==> config.mk <==
export PLATFORM = ihp-sg13g2
export DESIGN_NAME = bcd_count_ctrl_flat
export DESIGN_NICKNAME = d
export VERILOG_FILES = /design/src/rtl/bcd_count_ctrl_if.sv /design/src/rtl/bcd_count_ctrl.sv /design/src/flat_wrapper.sv
export SDC_FILE = /design/constraint.sdc
export NUM_CORES = 1
export LEC_CHECK = 0
export BUFFER_PORTS_ARGS = -buffer_cell sg13g2_buf_1
export CORE_AREA = 20 20 83 86
export DETAILED_ROUTE_END_ITERATION = 10
export DIE_AREA = 0 0 103 106
export PLACE_DENSITY = 0.44
export SLEW_MARGIN = 20
export SYNTH_ARGS = -nofsm -noshare
export SYNTH_HDL_FRONTEND = slang
export SYNTH_SLANG_ARGS = --single-unit
export TNS_END_PERCENT = 20
==> constraint.sdc <==
create_clock -name ck -period 1.6 [get_ports ck]
set_input_delay 0.24 -clock ck [delete_from_list [all_inputs] [get_ports ck]]
set_output_delay 0.24 -clock ck [all_outputs]
set_load 0.05 [all_outputs]
==> src/rtl/bcd_count_ctrl_if.sv <==
`timescale 1ns/1ps
// bcd_count_ctrl_if: button inputs, top-digit carry and control outputs of the BCD counter controller.
// The controller sits on the slave modport; whatever drives the buttons uses master.
interface bcd_count_ctrl_if;
    logic btn_inc;
    logic btn_clr;
    logic cout_top;
    logic add1;
    logic clr;
    logic ovf;
    logic held;

    modport master (
        output btn_inc,
        output btn_clr,
        output cout_top,
        input  add1,
        input  clr,
        input  ovf,
        input  held
    );

    modport slave (
        input  btn_inc,
        input  btn_clr,
        input  cout_top,
        output add1,
        output clr,
        output ovf,
        output held
    );
endinterface

==> src/rtl/bcd_count_ctrl.sv <==
`timescale 1ns/1ps
// bcd_count_ctrl: debounced increment/clear pulses and sticky overflow for a cascaded BCD counter.
// Define BCD_CTRL_AUTOREPEAT_EN to compile hold-to-autorepeat on the increment button.
module bcd_count_ctrl #(
    parameter int DEBOUNCE_CYCLES = 4,
    parameter int REPEAT_DELAY    = 20,
    parameter int REPEAT_PERIOD   = 8
) (
    input logic             ck,
    input logic             reset,
    bcd_count_ctrl_if.slave bus
);
    localparam int DW  = $clog2(DEBOUNCE_CYCLES + 1);
    localparam int INC = 0;
    localparam int CLR = 1;
    localparam logic [DW-1:0] DB_LAST = DW'(DEBOUNCE_CYCLES - 1);

`ifdef BCD_CTRL_AUTOREPEAT_EN
    localparam logic [15:0] DELAY_LAST  = 16'(REPEAT_DELAY - 1);
    localparam logic [15:0] PERIOD_LAST = 16'(REPEAT_PERIOD - 1);
    typedef enum logic [1:0] {IDLE, HELD, REPEAT} state_t;
    logic [15:0] rc;
    logic [15:0] rc_next;
`else
    typedef enum logic [1:0] {IDLE, HELD} state_t;
`endif

    state_t state;
    state_t state_next;

    logic [1:0]    raw;
    logic [1:0]    sync_a;
    logic [1:0]    sync_b;
    logic [1:0]    d_lvl;
    logic [1:0]    d_next;
    logic [1:0]    accept;
    logic [DW-1:0] cnt [2];

    logic inc_rise;
    logic clr_rise;
    logic add1_q;
    logic add1_next;
    logic clr_q;
    logic ovf_q;
    logic ovf_next;

    assign raw = {bus.btn_clr, bus.btn_inc};

    always_ff @(posedge ck or negedge reset) begin
        if (!reset) begin
            sync_a <= '0;
            sync_b <= '0;
        end else begin
            sync_a <= raw;
            sync_b <= sync_a;
        end
    end

    // A level change is accepted on the edge that would complete the stable count,
    // so the FSM can react in that same edge rather than one cycle later.
    always_comb begin
        accept = '0;
        d_next = d_lvl;
        for (int i = 0; i < 2; i++) begin
            accept[i] = (sync_b[i] != d_lvl[i]) && (cnt[i] == DB_LAST);
            if (accept[i]) begin
                d_next[i] = sync_b[i];
            end
        end
    end

    always_ff @(posedge ck or negedge reset) begin
        if (!reset) begin
            d_lvl <= '0;
            for (int i = 0; i < 2; i++) begin
                cnt[i] <= '0;
            end
        end else begin
            d_lvl <= d_next;
            for (int i = 0; i < 2; i++) begin
                if (sync_b[i] == d_lvl[i] || accept[i]) begin
                    cnt[i] <= '0;
                end else begin
                    cnt[i] <= cnt[i] + 1'b1;
                end
            end
        end
    end

    assign inc_rise = accept[INC] & sync_b[INC];
    assign clr_rise = accept[CLR] & sync_b[CLR];

    always_comb begin
        state_next = state;
        add1_next  = 1'b0;
        ovf_next   = ovf_q | bus.cout_top;
`ifdef BCD_CTRL_AUTOREPEAT_EN
        rc_next    = '0;
`endif
        case (state)
            IDLE: begin
                if (inc_rise) begin
                    add1_next  = 1'b1;
                    state_next = HELD;
                end
            end
            HELD: begin
                if (!d_lvl[INC]) begin
                    state_next = IDLE;
`ifdef BCD_CTRL_AUTOREPEAT_EN
                end else if (rc == DELAY_LAST) begin
                    add1_next  = 1'b1;
                    state_next = REPEAT;
                end else begin
                    rc_next = rc + 16'd1;
`endif
                end
            end
`ifdef BCD_CTRL_AUTOREPEAT_EN
            REPEAT: begin
                if (!d_lvl[INC]) begin
                    state_next = IDLE;
                end else if (rc == PERIOD_LAST) begin
                    add1_next = 1'b1;
                end else begin
                    rc_next = rc + 16'd1;
                end
            end
`endif
            default: state_next = IDLE;
        endcase

        // Clear overrides everything: no increment, overflow dropped, and a press
        // that is still down parks in HELD so it only repeats after the full delay.
        if (clr_rise) begin
            add1_next  = 1'b0;
            ovf_next   = 1'b0;
            state_next = d_next[INC] ? HELD : IDLE;
`ifdef BCD_CTRL_AUTOREPEAT_EN
            rc_next    = '0;
`endif
        end
    end

    always_ff @(posedge ck or negedge reset) begin
        if (!reset) begin
            state  <= IDLE;
            add1_q <= 1'b0;
            clr_q  <= 1'b0;
            ovf_q  <= 1'b0;
`ifdef BCD_CTRL_AUTOREPEAT_EN
            rc     <= '0;
`endif
        end else begin
            state  <= state_next;
            add1_q <= add1_next;
            clr_q  <= clr_rise;
            ovf_q  <= ovf_next;
`ifdef BCD_CTRL_AUTOREPEAT_EN
            rc     <= rc_next;
`endif
        end
    end

    assign bus.add1 = add1_q;
    assign bus.clr  = clr_q;
    assign bus.ovf  = ovf_q;
    assign bus.held = d_lvl[INC];

endmodule

==> src/flat_wrapper.sv <==
// flat-port wrapper written by rule: the top's interface ports become plain ports
module bcd_count_ctrl_flat 
#(
    parameter int DEBOUNCE_CYCLES = 4,
    parameter int REPEAT_DELAY    = 20,
    parameter int REPEAT_PERIOD   = 8
)
  (ck, reset, bus_btn_inc, bus_btn_clr, bus_cout_top, bus_add1, bus_clr, bus_ovf, bus_held);
  bcd_count_ctrl_if bus_i ();
  input logic ck;
  input logic reset;
  input wire logic [$bits(bus_i.btn_inc)-1:0] bus_btn_inc;
  input wire logic [$bits(bus_i.btn_clr)-1:0] bus_btn_clr;
  input wire logic [$bits(bus_i.cout_top)-1:0] bus_cout_top;
  output wire logic [$bits(bus_i.add1)-1:0] bus_add1;
  output wire logic [$bits(bus_i.clr)-1:0] bus_clr;
  output wire logic [$bits(bus_i.ovf)-1:0] bus_ovf;
  output wire logic [$bits(bus_i.held)-1:0] bus_held;
  assign bus_i.btn_inc = bus_btn_inc;
  assign bus_i.btn_clr = bus_btn_clr;
  assign bus_i.cout_top = bus_cout_top;
  assign bus_add1 = bus_i.add1;
  assign bus_clr = bus_i.clr;
  assign bus_ovf = bus_i.ovf;
  assign bus_held = bus_i.held;
  bcd_count_ctrl #(.DEBOUNCE_CYCLES(DEBOUNCE_CYCLES), .REPEAT_DELAY(REPEAT_DELAY), .REPEAT_PERIOD(REPEAT_PERIOD)) u_core (.ck(ck), .reset(reset), .bus(bus_i));
endmodule
==> impl_metrics.env, run 1 <==
export IMPL_dp_hpwl_um=966
export IMPL_power_switching_mw=0.204
export IMPL_clkTransAtPathRegs_ns=0.05
export IMPL_syn_inst=46
export IMPL_grt_max_degree=9
export IMPL_initial_core_util_pct=28.6
export IMPL_setup_violations=0
export IMPL_cts_tree="done"
export IMPL_grt_overflow_total=0
export IMPL_cts_root_buf="buf_2"
export IMPL_hp_class="in2reg"
export IMPL_cp_slowest_stage_delay_ns=0.26
export IMPL_avgViaCountPerCell=5.48
export IMPL_p_leak_nw=164
export IMPL_die_w_um=103
export IMPL_seq_power_share_pct=71.1
export IMPL_required_ns=1.36
export IMPL_power_density_nw_per_um2=808
export IMPL_power_frac_comb_pct=14.3
export IMPL_final_net_count=68
export IMPL_synth_seq_cells=16
export IMPL_drtIter0Drc=5
export IMPL_yosys_warnings=1
export IMPL_coreArea_um2=3770
export IMPL_die_h_um=106
export IMPL_path_cells="buf_1"
export IMPL_clk_path_buf_depth=2
export IMPL_worstSetupStartpointType="register"
export IMPL_dr_pass1_iters=3
export IMPL_drc=0
export IMPL_end_kind="output port"
export IMPL_fin_crit_sh_pct=56.7
export IMPL_worstSetupPathType="reg2out"
export IMPL_cts_max_level=2
export IMPL_syn_area_um2=1080
export IMPL_fmax_mhz=1100
export IMPL_routed_wl_um=1270
export IMPL_hold_depth=1
export IMPL_worstPathMaxFanout=6
export IMPL_grt_use_total_pct=2.10
export IMPL_power_frac_clock_pct=14.6
export IMPL_cts_buffers=5
export IMPL_fp_row_count=16
export IMPL_diodes=0
export IMPL_routed_wl_metal4_um=8
export IMPL_tightest_slew_ns=0.228
export IMPL_ios=9
export IMPL_crit_family="flip-flops"
export IMPL_seq_area_frac_synth_pct=72.7
export IMPL_r2r_cells=4
export IMPL_grt_antenna_before_repair=0
export IMPL_postCtsSetupBuffers=0
export IMPL_wl_per_cell_um=20.9
export IMPL_place_gp_congestion=0.483
export IMPL_synth_avg_cell_area_um2=23.4
export IMPL_drv_fanout=0
export IMPL_status="finished clean"
export IMPL_p_int_mw=0.762
export IMPL_clock_skew_ns=0.00277
export IMPL_r2r_end="u_core.state[0]"
export IMPL_grt_first_pass_wirelength_um=2230
export IMPL_cap_violations=0
export IMPL_vias=334
export IMPL_area_growth_pct=10.9
export IMPL_timing_rr_start="u_core.cnt[0]"
export IMPL_taps=0
export IMPL_rsz0062_at_grt="false"
export IMPL_worst_slew_margin_rel_pct=90.9
export IMPL_drv_slew=0
export IMPL_syn_num_nets=51
export IMPL_dieArea_um2=10900
export IMPL_dpl_cell_area_um2=1150
export IMPL_final_area_um2=1200
export IMPL_arrival_ns=0.67
export IMPL_hold_start="bus_btn_inc"
export IMPL_slowest_stage="dfrbpq_1"
export IMPL_numClockSinks=16
export IMPL_path_buf_inv=1
export IMPL_ctsResizeCount=0
export IMPL_metal2_length_um=591
export IMPL_fin_crit_ns=0.908
export IMPL_finalHoldViolCount=0
export IMPL_insertion_delay_ns=0.17
export IMPL_worstHoldEndpoint="u_core.sync_a[0]"
export IMPL_regToRegSetupSlack_ns=0.76
export IMPL_grt_pass1_vias=392
export IMPL_nFillCells=254
export IMPL_io_buffers=8
export IMPL_fin_tns_setup_ns=0
export IMPL_ir_worst_vdd_mv=5.01
export IMPL_ys_types=10
export IMPL_cts_hold_buffers=0
export IMPL_ant_nets=0
export IMPL_drive_above_1_share_pct=13.1
export IMPL_wl_metal3_um=671
export IMPL_swShare_pct=21.1
flip-flops by register name, summed over array words and instances (netlist names):
| signal | count |
|---|---|
| u_core.cnt | 6 |
| u_core.d_lvl | 2 |
| u_core.sync_a | 2 |
| u_core.sync_b | 2 |
| u_core.bus.add1 | 1 |
| u_core.bus.clr | 1 |
| u_core.bus.ovf | 1 |
| u_core.state | 1 |
power groups by stage:
stage               sequential (mW)  combinational [mW]  clock, mW
detailed placement            0.695               0.141          0
finish                        0.687               0.138      0.141
CTS                           0.687               0.142      0.149
floorplan                     0.718              0.0790          0
global route                  0.694               0.158      0.165
global placement              0.693               0.142          0
worst max-delay path by stage:
stage / start / cells past startpoint / endpoint
after floorplan: u_core.sync_b[1] / 4 / u_core.state[0]
after global placement: u_core.cnt[0] / 4 / u_core.state[0]
after detailed placement: u_core.cnt[0] / 4 / u_core.state[0]
after CTS: u_core.d_lvl[0] / 1 / bus_held
after global routing: u_core.d_lvl[0] / 1 / bus_held
final: u_core.d_lvl[0] / 1 / bus_held
placed cells by master (no fill, tap or decap):
cell	Yosys	routed
dfrbpq_1	16	16
nor2_1	12	12
buf_1	0	10
nand2_1	6	6
buf_2	0	5
xnor2_1	4	4
o21ai_1	2	2
mux2_1	2	2
inv_2	1	1
nand2_2	1	1
nor4_2	1	1
nor4_1	1	1
synth_stat cells:
library cell  count  share of area, %
nor4_1            1               1.0
nand2_2           1               1.0
nor4_2            1               2.0
o21ai_1           2               1.7
dfrbpq_1         16                73
mux2_1            2               3.4
nand2_1           6               4.0
inv_2             1              0.67
xnor2_1           4               5.4
nor2_1           12               8.1
stage by stage:
stage / setup slack, ns / hold WS (ns) / power, mW / instances / utilization [%]
after detailed placement: 0.759 / 0.186 / 0.836 / 56 / 30.5
after global placement: 0.774 / 0.184 / 0.835 / 56 / 30.5
after floorplan: 0.814 / 0.184 / 0.797 / 46 / -
after global routing: 0.610 / 0.116 / 1.02 / 61 / 31.7
after CTS: 0.665 / 0.130 / 0.978 / 61 / 31.7
final: 0.692 / 0.143 / 0.967 / 61 / 31.7
kinds of logic (layout without fill, tap and decap cells):
group | Yosys count | in the layout | share of synthesized area, %
flops | 16 | 16 | 72.7
mux | 2 | 2 | 3.37
simple gates | 21 | 21 | 16.2
compound gates | 2 | 2 | 1.68
buf+inv | 1 | 16 | 0.673
xor+xnor | 4 | 4 | 5.39
layout make-up:
class | instances | area [µm²] | area share, %
Clock buffer | 5 | 45.4 | 3.79
Inverter | 1 | 7.26 | 0.607
Multi-Input combinational cell | 29 | 287 | 24.0
Sequential cell | 16 | 784 | 65.6
Timing Repair Buffer | 10 | 72.6 | 6.07
routing by layer:
metal,track usage (%),share of wire [%]
Metal2,4.55,46
Metal3,3.92,53
Metal4,0,0.63
Metal5,0,0
worst reg2reg max path, stage delays in order, from the launching register on:
cell      delay, ns
dfrbpq_1       0.21
nand2_2        0.08
nor4_2         0.19
mux2_1         0.21
o21ai_1        0.03
Note: power is estimated with default switching activity, not from simulation.
==> inputs of run 2 (changes only) <==
- clock period: 1.6 -> 0.9 ns (I/O delays scaled with it)
==> impl_metrics.env, run 2 (synthesized netlist as in run 1, its figures left out) <==
export IMPL_power_frac_comb_pct=14.6
export IMPL_hold_depth=1
export IMPL_clock_skew_ns=0.00593
export IMPL_r2r_end="u_core.state[0]"
export IMPL_rsz0062_at_grt="true"
export IMPL_drtIter0Drc=6
export IMPL_regToRegSetupSlack_ns=0.02
export IMPL_fin_crit_sh_pct=97.6
export IMPL_r2r_cells=4
export IMPL_cts_tree="done"
export IMPL_drv_slew=0
export IMPL_grt_use_total_pct=2.08
export IMPL_fmax_mhz=1140
export IMPL_hold_start="bus_btn_clr"
export IMPL_area_growth_pct=13.3
export IMPL_ios=9
export IMPL_swShare_pct=21.3
export IMPL_routed_wl_um=1340
export IMPL_cts_max_level=2
export IMPL_worst_slew_margin_rel_pct=91.1
export IMPL_power_frac_clock_pct=14.6
export IMPL_fin_cells=64
export IMPL_status="finished clean"
export IMPL_layout_common_cells="14 x dfrbpq_1, 13 x buf_1, 12 x nor2_1"
export IMPL_worstHoldEndpoint="u_core.sync_a[1]"
export IMPL_grt_first_pass_wirelength_um=2130
export IMPL_clkTransAtPathRegs_ns=0.05
export IMPL_worstSetupPathType="reg2reg"
export IMPL_insertion_delay_ns=0.18
export IMPL_taps=0
export IMPL_wl_per_cell_um=21.0
export IMPL_grt_overflow_total=0
export IMPL_ir_worst_vdd_mv=5.44
export IMPL_numClockSinks=16
export IMPL_vias=350
export IMPL_dr_pass1_iters=2
export IMPL_grt_max_degree=9
export IMPL_cts_hold_buffers=0
export IMPL_fin_crit_ns=0.879
export IMPL_cts_buffers=5
export IMPL_final_common_cell="dfrbpq_1"
export IMPL_drc=0
export IMPL_cap_violations=0
export IMPL_die_h_um=106
export IMPL_worstPathMaxFanout=5
export IMPL_finalHoldViolCount=0
export IMPL_arrival_ns=0.93
export IMPL_place_inst=56
export IMPL_timing_rr_start="u_core.cnt[1]"
export IMPL_avgViaCountPerCell=5.47
export IMPL_p_leak_nw=162
export IMPL_initial_core_util_pct=28.6
export IMPL_end_kind="register"
export IMPL_drv_fanout=0
export IMPL_final_net_count=71
export IMPL_power_density_nw_per_um2=1420
export IMPL_regMostFlops="u_core.cnt"
export IMPL_fin_tns_setup_ns=0
export IMPL_drive_above_1_share_pct=15.6
export IMPL_cts_root_buf="buf_2"
export IMPL_diodes=0
export IMPL_largest_register_ffs=6
export IMPL_setup_violations=0
export IMPL_io_buffers=8
export IMPL_coreArea_um2=3770
export IMPL_grt_antenna_before_repair=0
export IMPL_power_switching_mw=0.370
export IMPL_tightest_slew_ns=0.223
export IMPL_hp_class="in2reg"
export IMPL_seq_power_share_pct=70.8
export IMPL_die_w_um=103
export IMPL_required_ns=0.95
export IMPL_clk_path_buf_depth=2
export IMPL_p_int_mw=1.37
export IMPL_fp_row_count=16
export IMPL_grt_pass1_vias=371
export IMPL_dp_hpwl_um=964
export IMPL_place_gp_congestion=0.483
export IMPL_fin_hold_ws_ns=0.0269
export IMPL_ant_nets=0
export IMPL_worstSetupStartpointType="register"
export IMPL_dieArea_um2=10900
-- run 2: stage by stage --
stage                     setup WS [ns]  instance area (µm²)  power (mW)  util [%]
after floorplan                   0.114                 1080        1.42         -
final                            0.0213                 1220        1.74      32.4
after CTS                        0.0204                 1200        1.74      31.7
after detailed placement         0.0360                 1150        1.49      30.5
after global placement           0.0752                 1150        1.48      30.5
after global routing            -0.0454                 1220        1.83      32.4
-- run 2: metal layers --
layer   track usage [%]  routed length [µm]  share of wire [%]
Metal5                0                   0                  0
Metal4                0                   0                  0
Metal3             3.92                 667                 50
Metal2             4.46                 674                 50
-- run 2: worst max path at each step --
stage / startpoint / to / cells after the start
after floorplan: u_core.sync_b[1] / u_core.state[0] / 4
after global placement: u_core.cnt[0] / u_core.state[0] / 4
after detailed placement: u_core.cnt[0] / u_core.state[0] / 4
after CTS: u_core.cnt[0] / u_core.state[0] / 4
after global routing: u_core.cnt[1] / u_core.state[0] / 4
final: u_core.cnt[1] / u_core.state[0] / 4
-- run 2: worst max-delay path, stage by stage (launching register included) --
cell,delay [ns]
dfrbpq_2,0.20
nand2_2,0.06
nor4_2,0.24
mux2_1,0.21
o21ai_1,0.04
-- run 2: timing repair --
item,CTS,global route
gates resized for setup,0,2
setup buffers,0,3
endpoints found under the setup margin,0,1
-- run 2: power by group through the flow --
stage	Combinational, mW	Clock (mW)	Sequential, mW
global placement	0.252	0	1.23
floorplan	0.141	0	1.28
CTS	0.252	0.268	1.22
global route	0.286	0.303	1.24
detailed placement	0.251	0	1.24
finish	0.254	0.254	1.23
-- run 2: area by class of cell --
class	count	area (µm²)
clock buffer	5	45.4
inverter	1	7.26
timing repair buffer	13	94.3
fill	260	2550
multi-input combinational	29	287
sequential	16	787
==> inputs of run 3 (changes only) <==
- SETUP_SLACK_MARGIN: not set -> 0.3
==> impl_metrics.env, run 3 (synthesized netlist as in run 1, its figures left out) <==
export IMPL_dieArea_um2=10900
export IMPL_metal4_usage_pct=0
export IMPL_setup_slack_ns=0.108
export IMPL_hold_depth=1
export IMPL_avgViaCountPerCell=5.38
export IMPL_fin_tns_setup_ns=0
export IMPL_metal2_usage_pct=4.51
export IMPL_grt_antenna_before_repair=0
export IMPL_timing_rr_start="u_core.sync_b[1]"
export IMPL_worstSetupStartpointType="register"
export IMPL_hold_start="bus_btn_inc"
export IMPL_power_frac_clock_pct=14.0
export IMPL_numClockSinks=16
export IMPL_clkTransAtPathRegs_ns=0.05
export IMPL_ios=9
export IMPL_worstSetupPathType="reg2reg"
export IMPL_status="finished clean"
export IMPL_cts_buffers=5
export IMPL_fmax_mhz=1260
export IMPL_rsz0062_at_grt="true"
export IMPL_routed_wl_um=1400
export IMPL_multi_input_comb_area_um2=287
export IMPL_regMostFlops="u_core.cnt"
export IMPL_ir_worst_vdd_mv=5.73
export IMPL_fin_crit_sh_pct=88.0
export IMPL_layout_common_cells="15 x buf_1, 12 x nor2_1, 12 x dfrbpq_1"
export IMPL_io_buffers=8
export IMPL_final_area_um2=1280
export IMPL_cts_root_buf="buf_2"
export IMPL_clk_path_buf_depth=2
export IMPL_cts_hold_buffers=0
export IMPL_regArea_um2=791
export IMPL_r2r_cells=4
export IMPL_coreArea_um2=3770
export IMPL_drive_above_1_share_pct=21.7
export IMPL_dpl_cell_area_um2=1150
export IMPL_power_switching_mw=0.387
export IMPL_diodes=0
export IMPL_seq_power_share_pct=67.3
export IMPL_grt_overflow_total=0
export IMPL_initial_core_util_pct=28.6
export IMPL_vias=371
export IMPL_grt_pass1_vias=392
export IMPL_fin_crit_ns=0.792
export IMPL_grt_first_pass_wirelength_um=2240
export IMPL_ant_nets=0
export IMPL_dr_pass1_iters=3
export IMPL_worstPathMaxFanout=4
export IMPL_final_common_cell="buf_1"
export IMPL_cap_violations=0
export IMPL_final_net_count=76
export IMPL_drc=0
export IMPL_swShare_pct=21.4
export IMPL_die_w_um=103
export IMPL_finalHoldViolCount=0
export IMPL_end_kind="register"
export IMPL_gr_max_usage_layer="Metal2"
export IMPL_setup_violations=0
export IMPL_place_gp_congestion=0.473
export IMPL_insertion_delay_ns=0.18
export IMPL_largest_register_ffs=6
export IMPL_clock_skew_ns=0.00205
export IMPL_power_density_nw_per_um2=1420
export IMPL_grt_use_total_pct=2.14
export IMPL_wl_per_cell_um=20.2
export IMPL_nFillCells=253
export IMPL_die_h_um=106
export IMPL_cp_startpoint="u_core.sync_b[1]"
export IMPL_grt_max_degree=9
export IMPL_fp_row_count=16
export IMPL_globalRoutemetal3Util_pct=4.08
export IMPL_arrival_ns=0.84
export IMPL_hp_class="in2reg"
export IMPL_drv_slew=0
export IMPL_tightest_slew_ns=0.218
export IMPL_cts_tree="done"
export IMPL_drtIter0Drc=7
export IMPL_drv_fanout=0
export IMPL_p_int_mw=1.43
export IMPL_required_ns=0.95
export IMPL_post_place_ws_ns=0.0378
export IMPL_power_frac_comb_pct=18.7
export IMPL_taps=0
export IMPL_area_growth_pct=18.9
export IMPL_dp_hpwl_um=967
export IMPL_p_leak_nw=160
export IMPL_cts_max_level=2
export IMPL_worst_slew_margin_rel_pct=91.3
## run 3: changes by cell type in the layout (fill, tap and decap cells not counted)
| cell | delta |
|---|---|
| buf_8 | +1 |
| buf_2 | +2 |
| dfrbpq_1 | -2 |
| buf_1 | +2 |
| dfrbpq_2 | +2 |
## run 3: repair_timing
action / 4_1_cts / 5_1_grt
setup endpoints to repair: 10 / 14
pin swaps: 2 / 2
setup buffers: 7 / 1
gates resized for setup: 6 / 1
## run 3: worst paths after layout
check,to,slack [ns]
setup / recovery,u_core.state[0],0.11
min in group asynchronous,u_core.sync_b[1],0.15
hold reg to reg,u_core.sync_b[1],0.20
max in group asynchronous,u_core.sync_a[1],0.49
setup reg to reg,u_core.state[0],0.11
hold / removal,u_core.sync_a[0],0.03
## run 3: critical path: stages (launching register included)
cell	delay [ns]
dfrbpq_2	0.20
inv_2	0.03
nor4_2	0.20
mux2_1	0.20
o21ai_1	0.04
## run 3: power groups by stage
| stage | combinational, mW | sequential (mW) | clock [mW] |
|---|---|---|---|
| finish | 0.339 | 1.22 | 0.253 |
| floorplan | 0.141 | 1.28 | 0 |
| global route | 0.374 | 1.23 | 0.292 |
| CTS | 0.344 | 1.22 | 0.266 |
| detailed placement | 0.258 | 1.23 | 0 |
| global placement | 0.253 | 1.23 | 0 |
## run 3: metrics by stage
step / hold slack [ns] / std cells / power [mW] / util [%]
after floorplan: 0.167 / 46 / 1.42 / -
after global placement: 0.184 / 56 / 1.48 / 30.5
after detailed placement: 0.186 / 56 / 1.49 / 30.5
after CTS: 0.0216 / 68 / 1.83 / 33.7
after global routing: 0.00308 / 69 / 1.89 / 33.9
final: 0.0327 / 69 / 1.81 / 33.9
## run 3: final cells by class
| class | count | area share (%) |
|---|---|---|
| clock buffers | 5 | 3.54 |
| inverters | 1 | 0.567 |
| flip-flops and latches | 16 | 61.8 |
| multi-input cells | 29 | 22.4 |
| repair buffers | 18 | 11.8 |
## run 3: routing by layer
layer	wire length, µm	part of all wire (%)
Metal5	0	0
Metal4	0	0
Metal3	735	53
Metal2	661	47
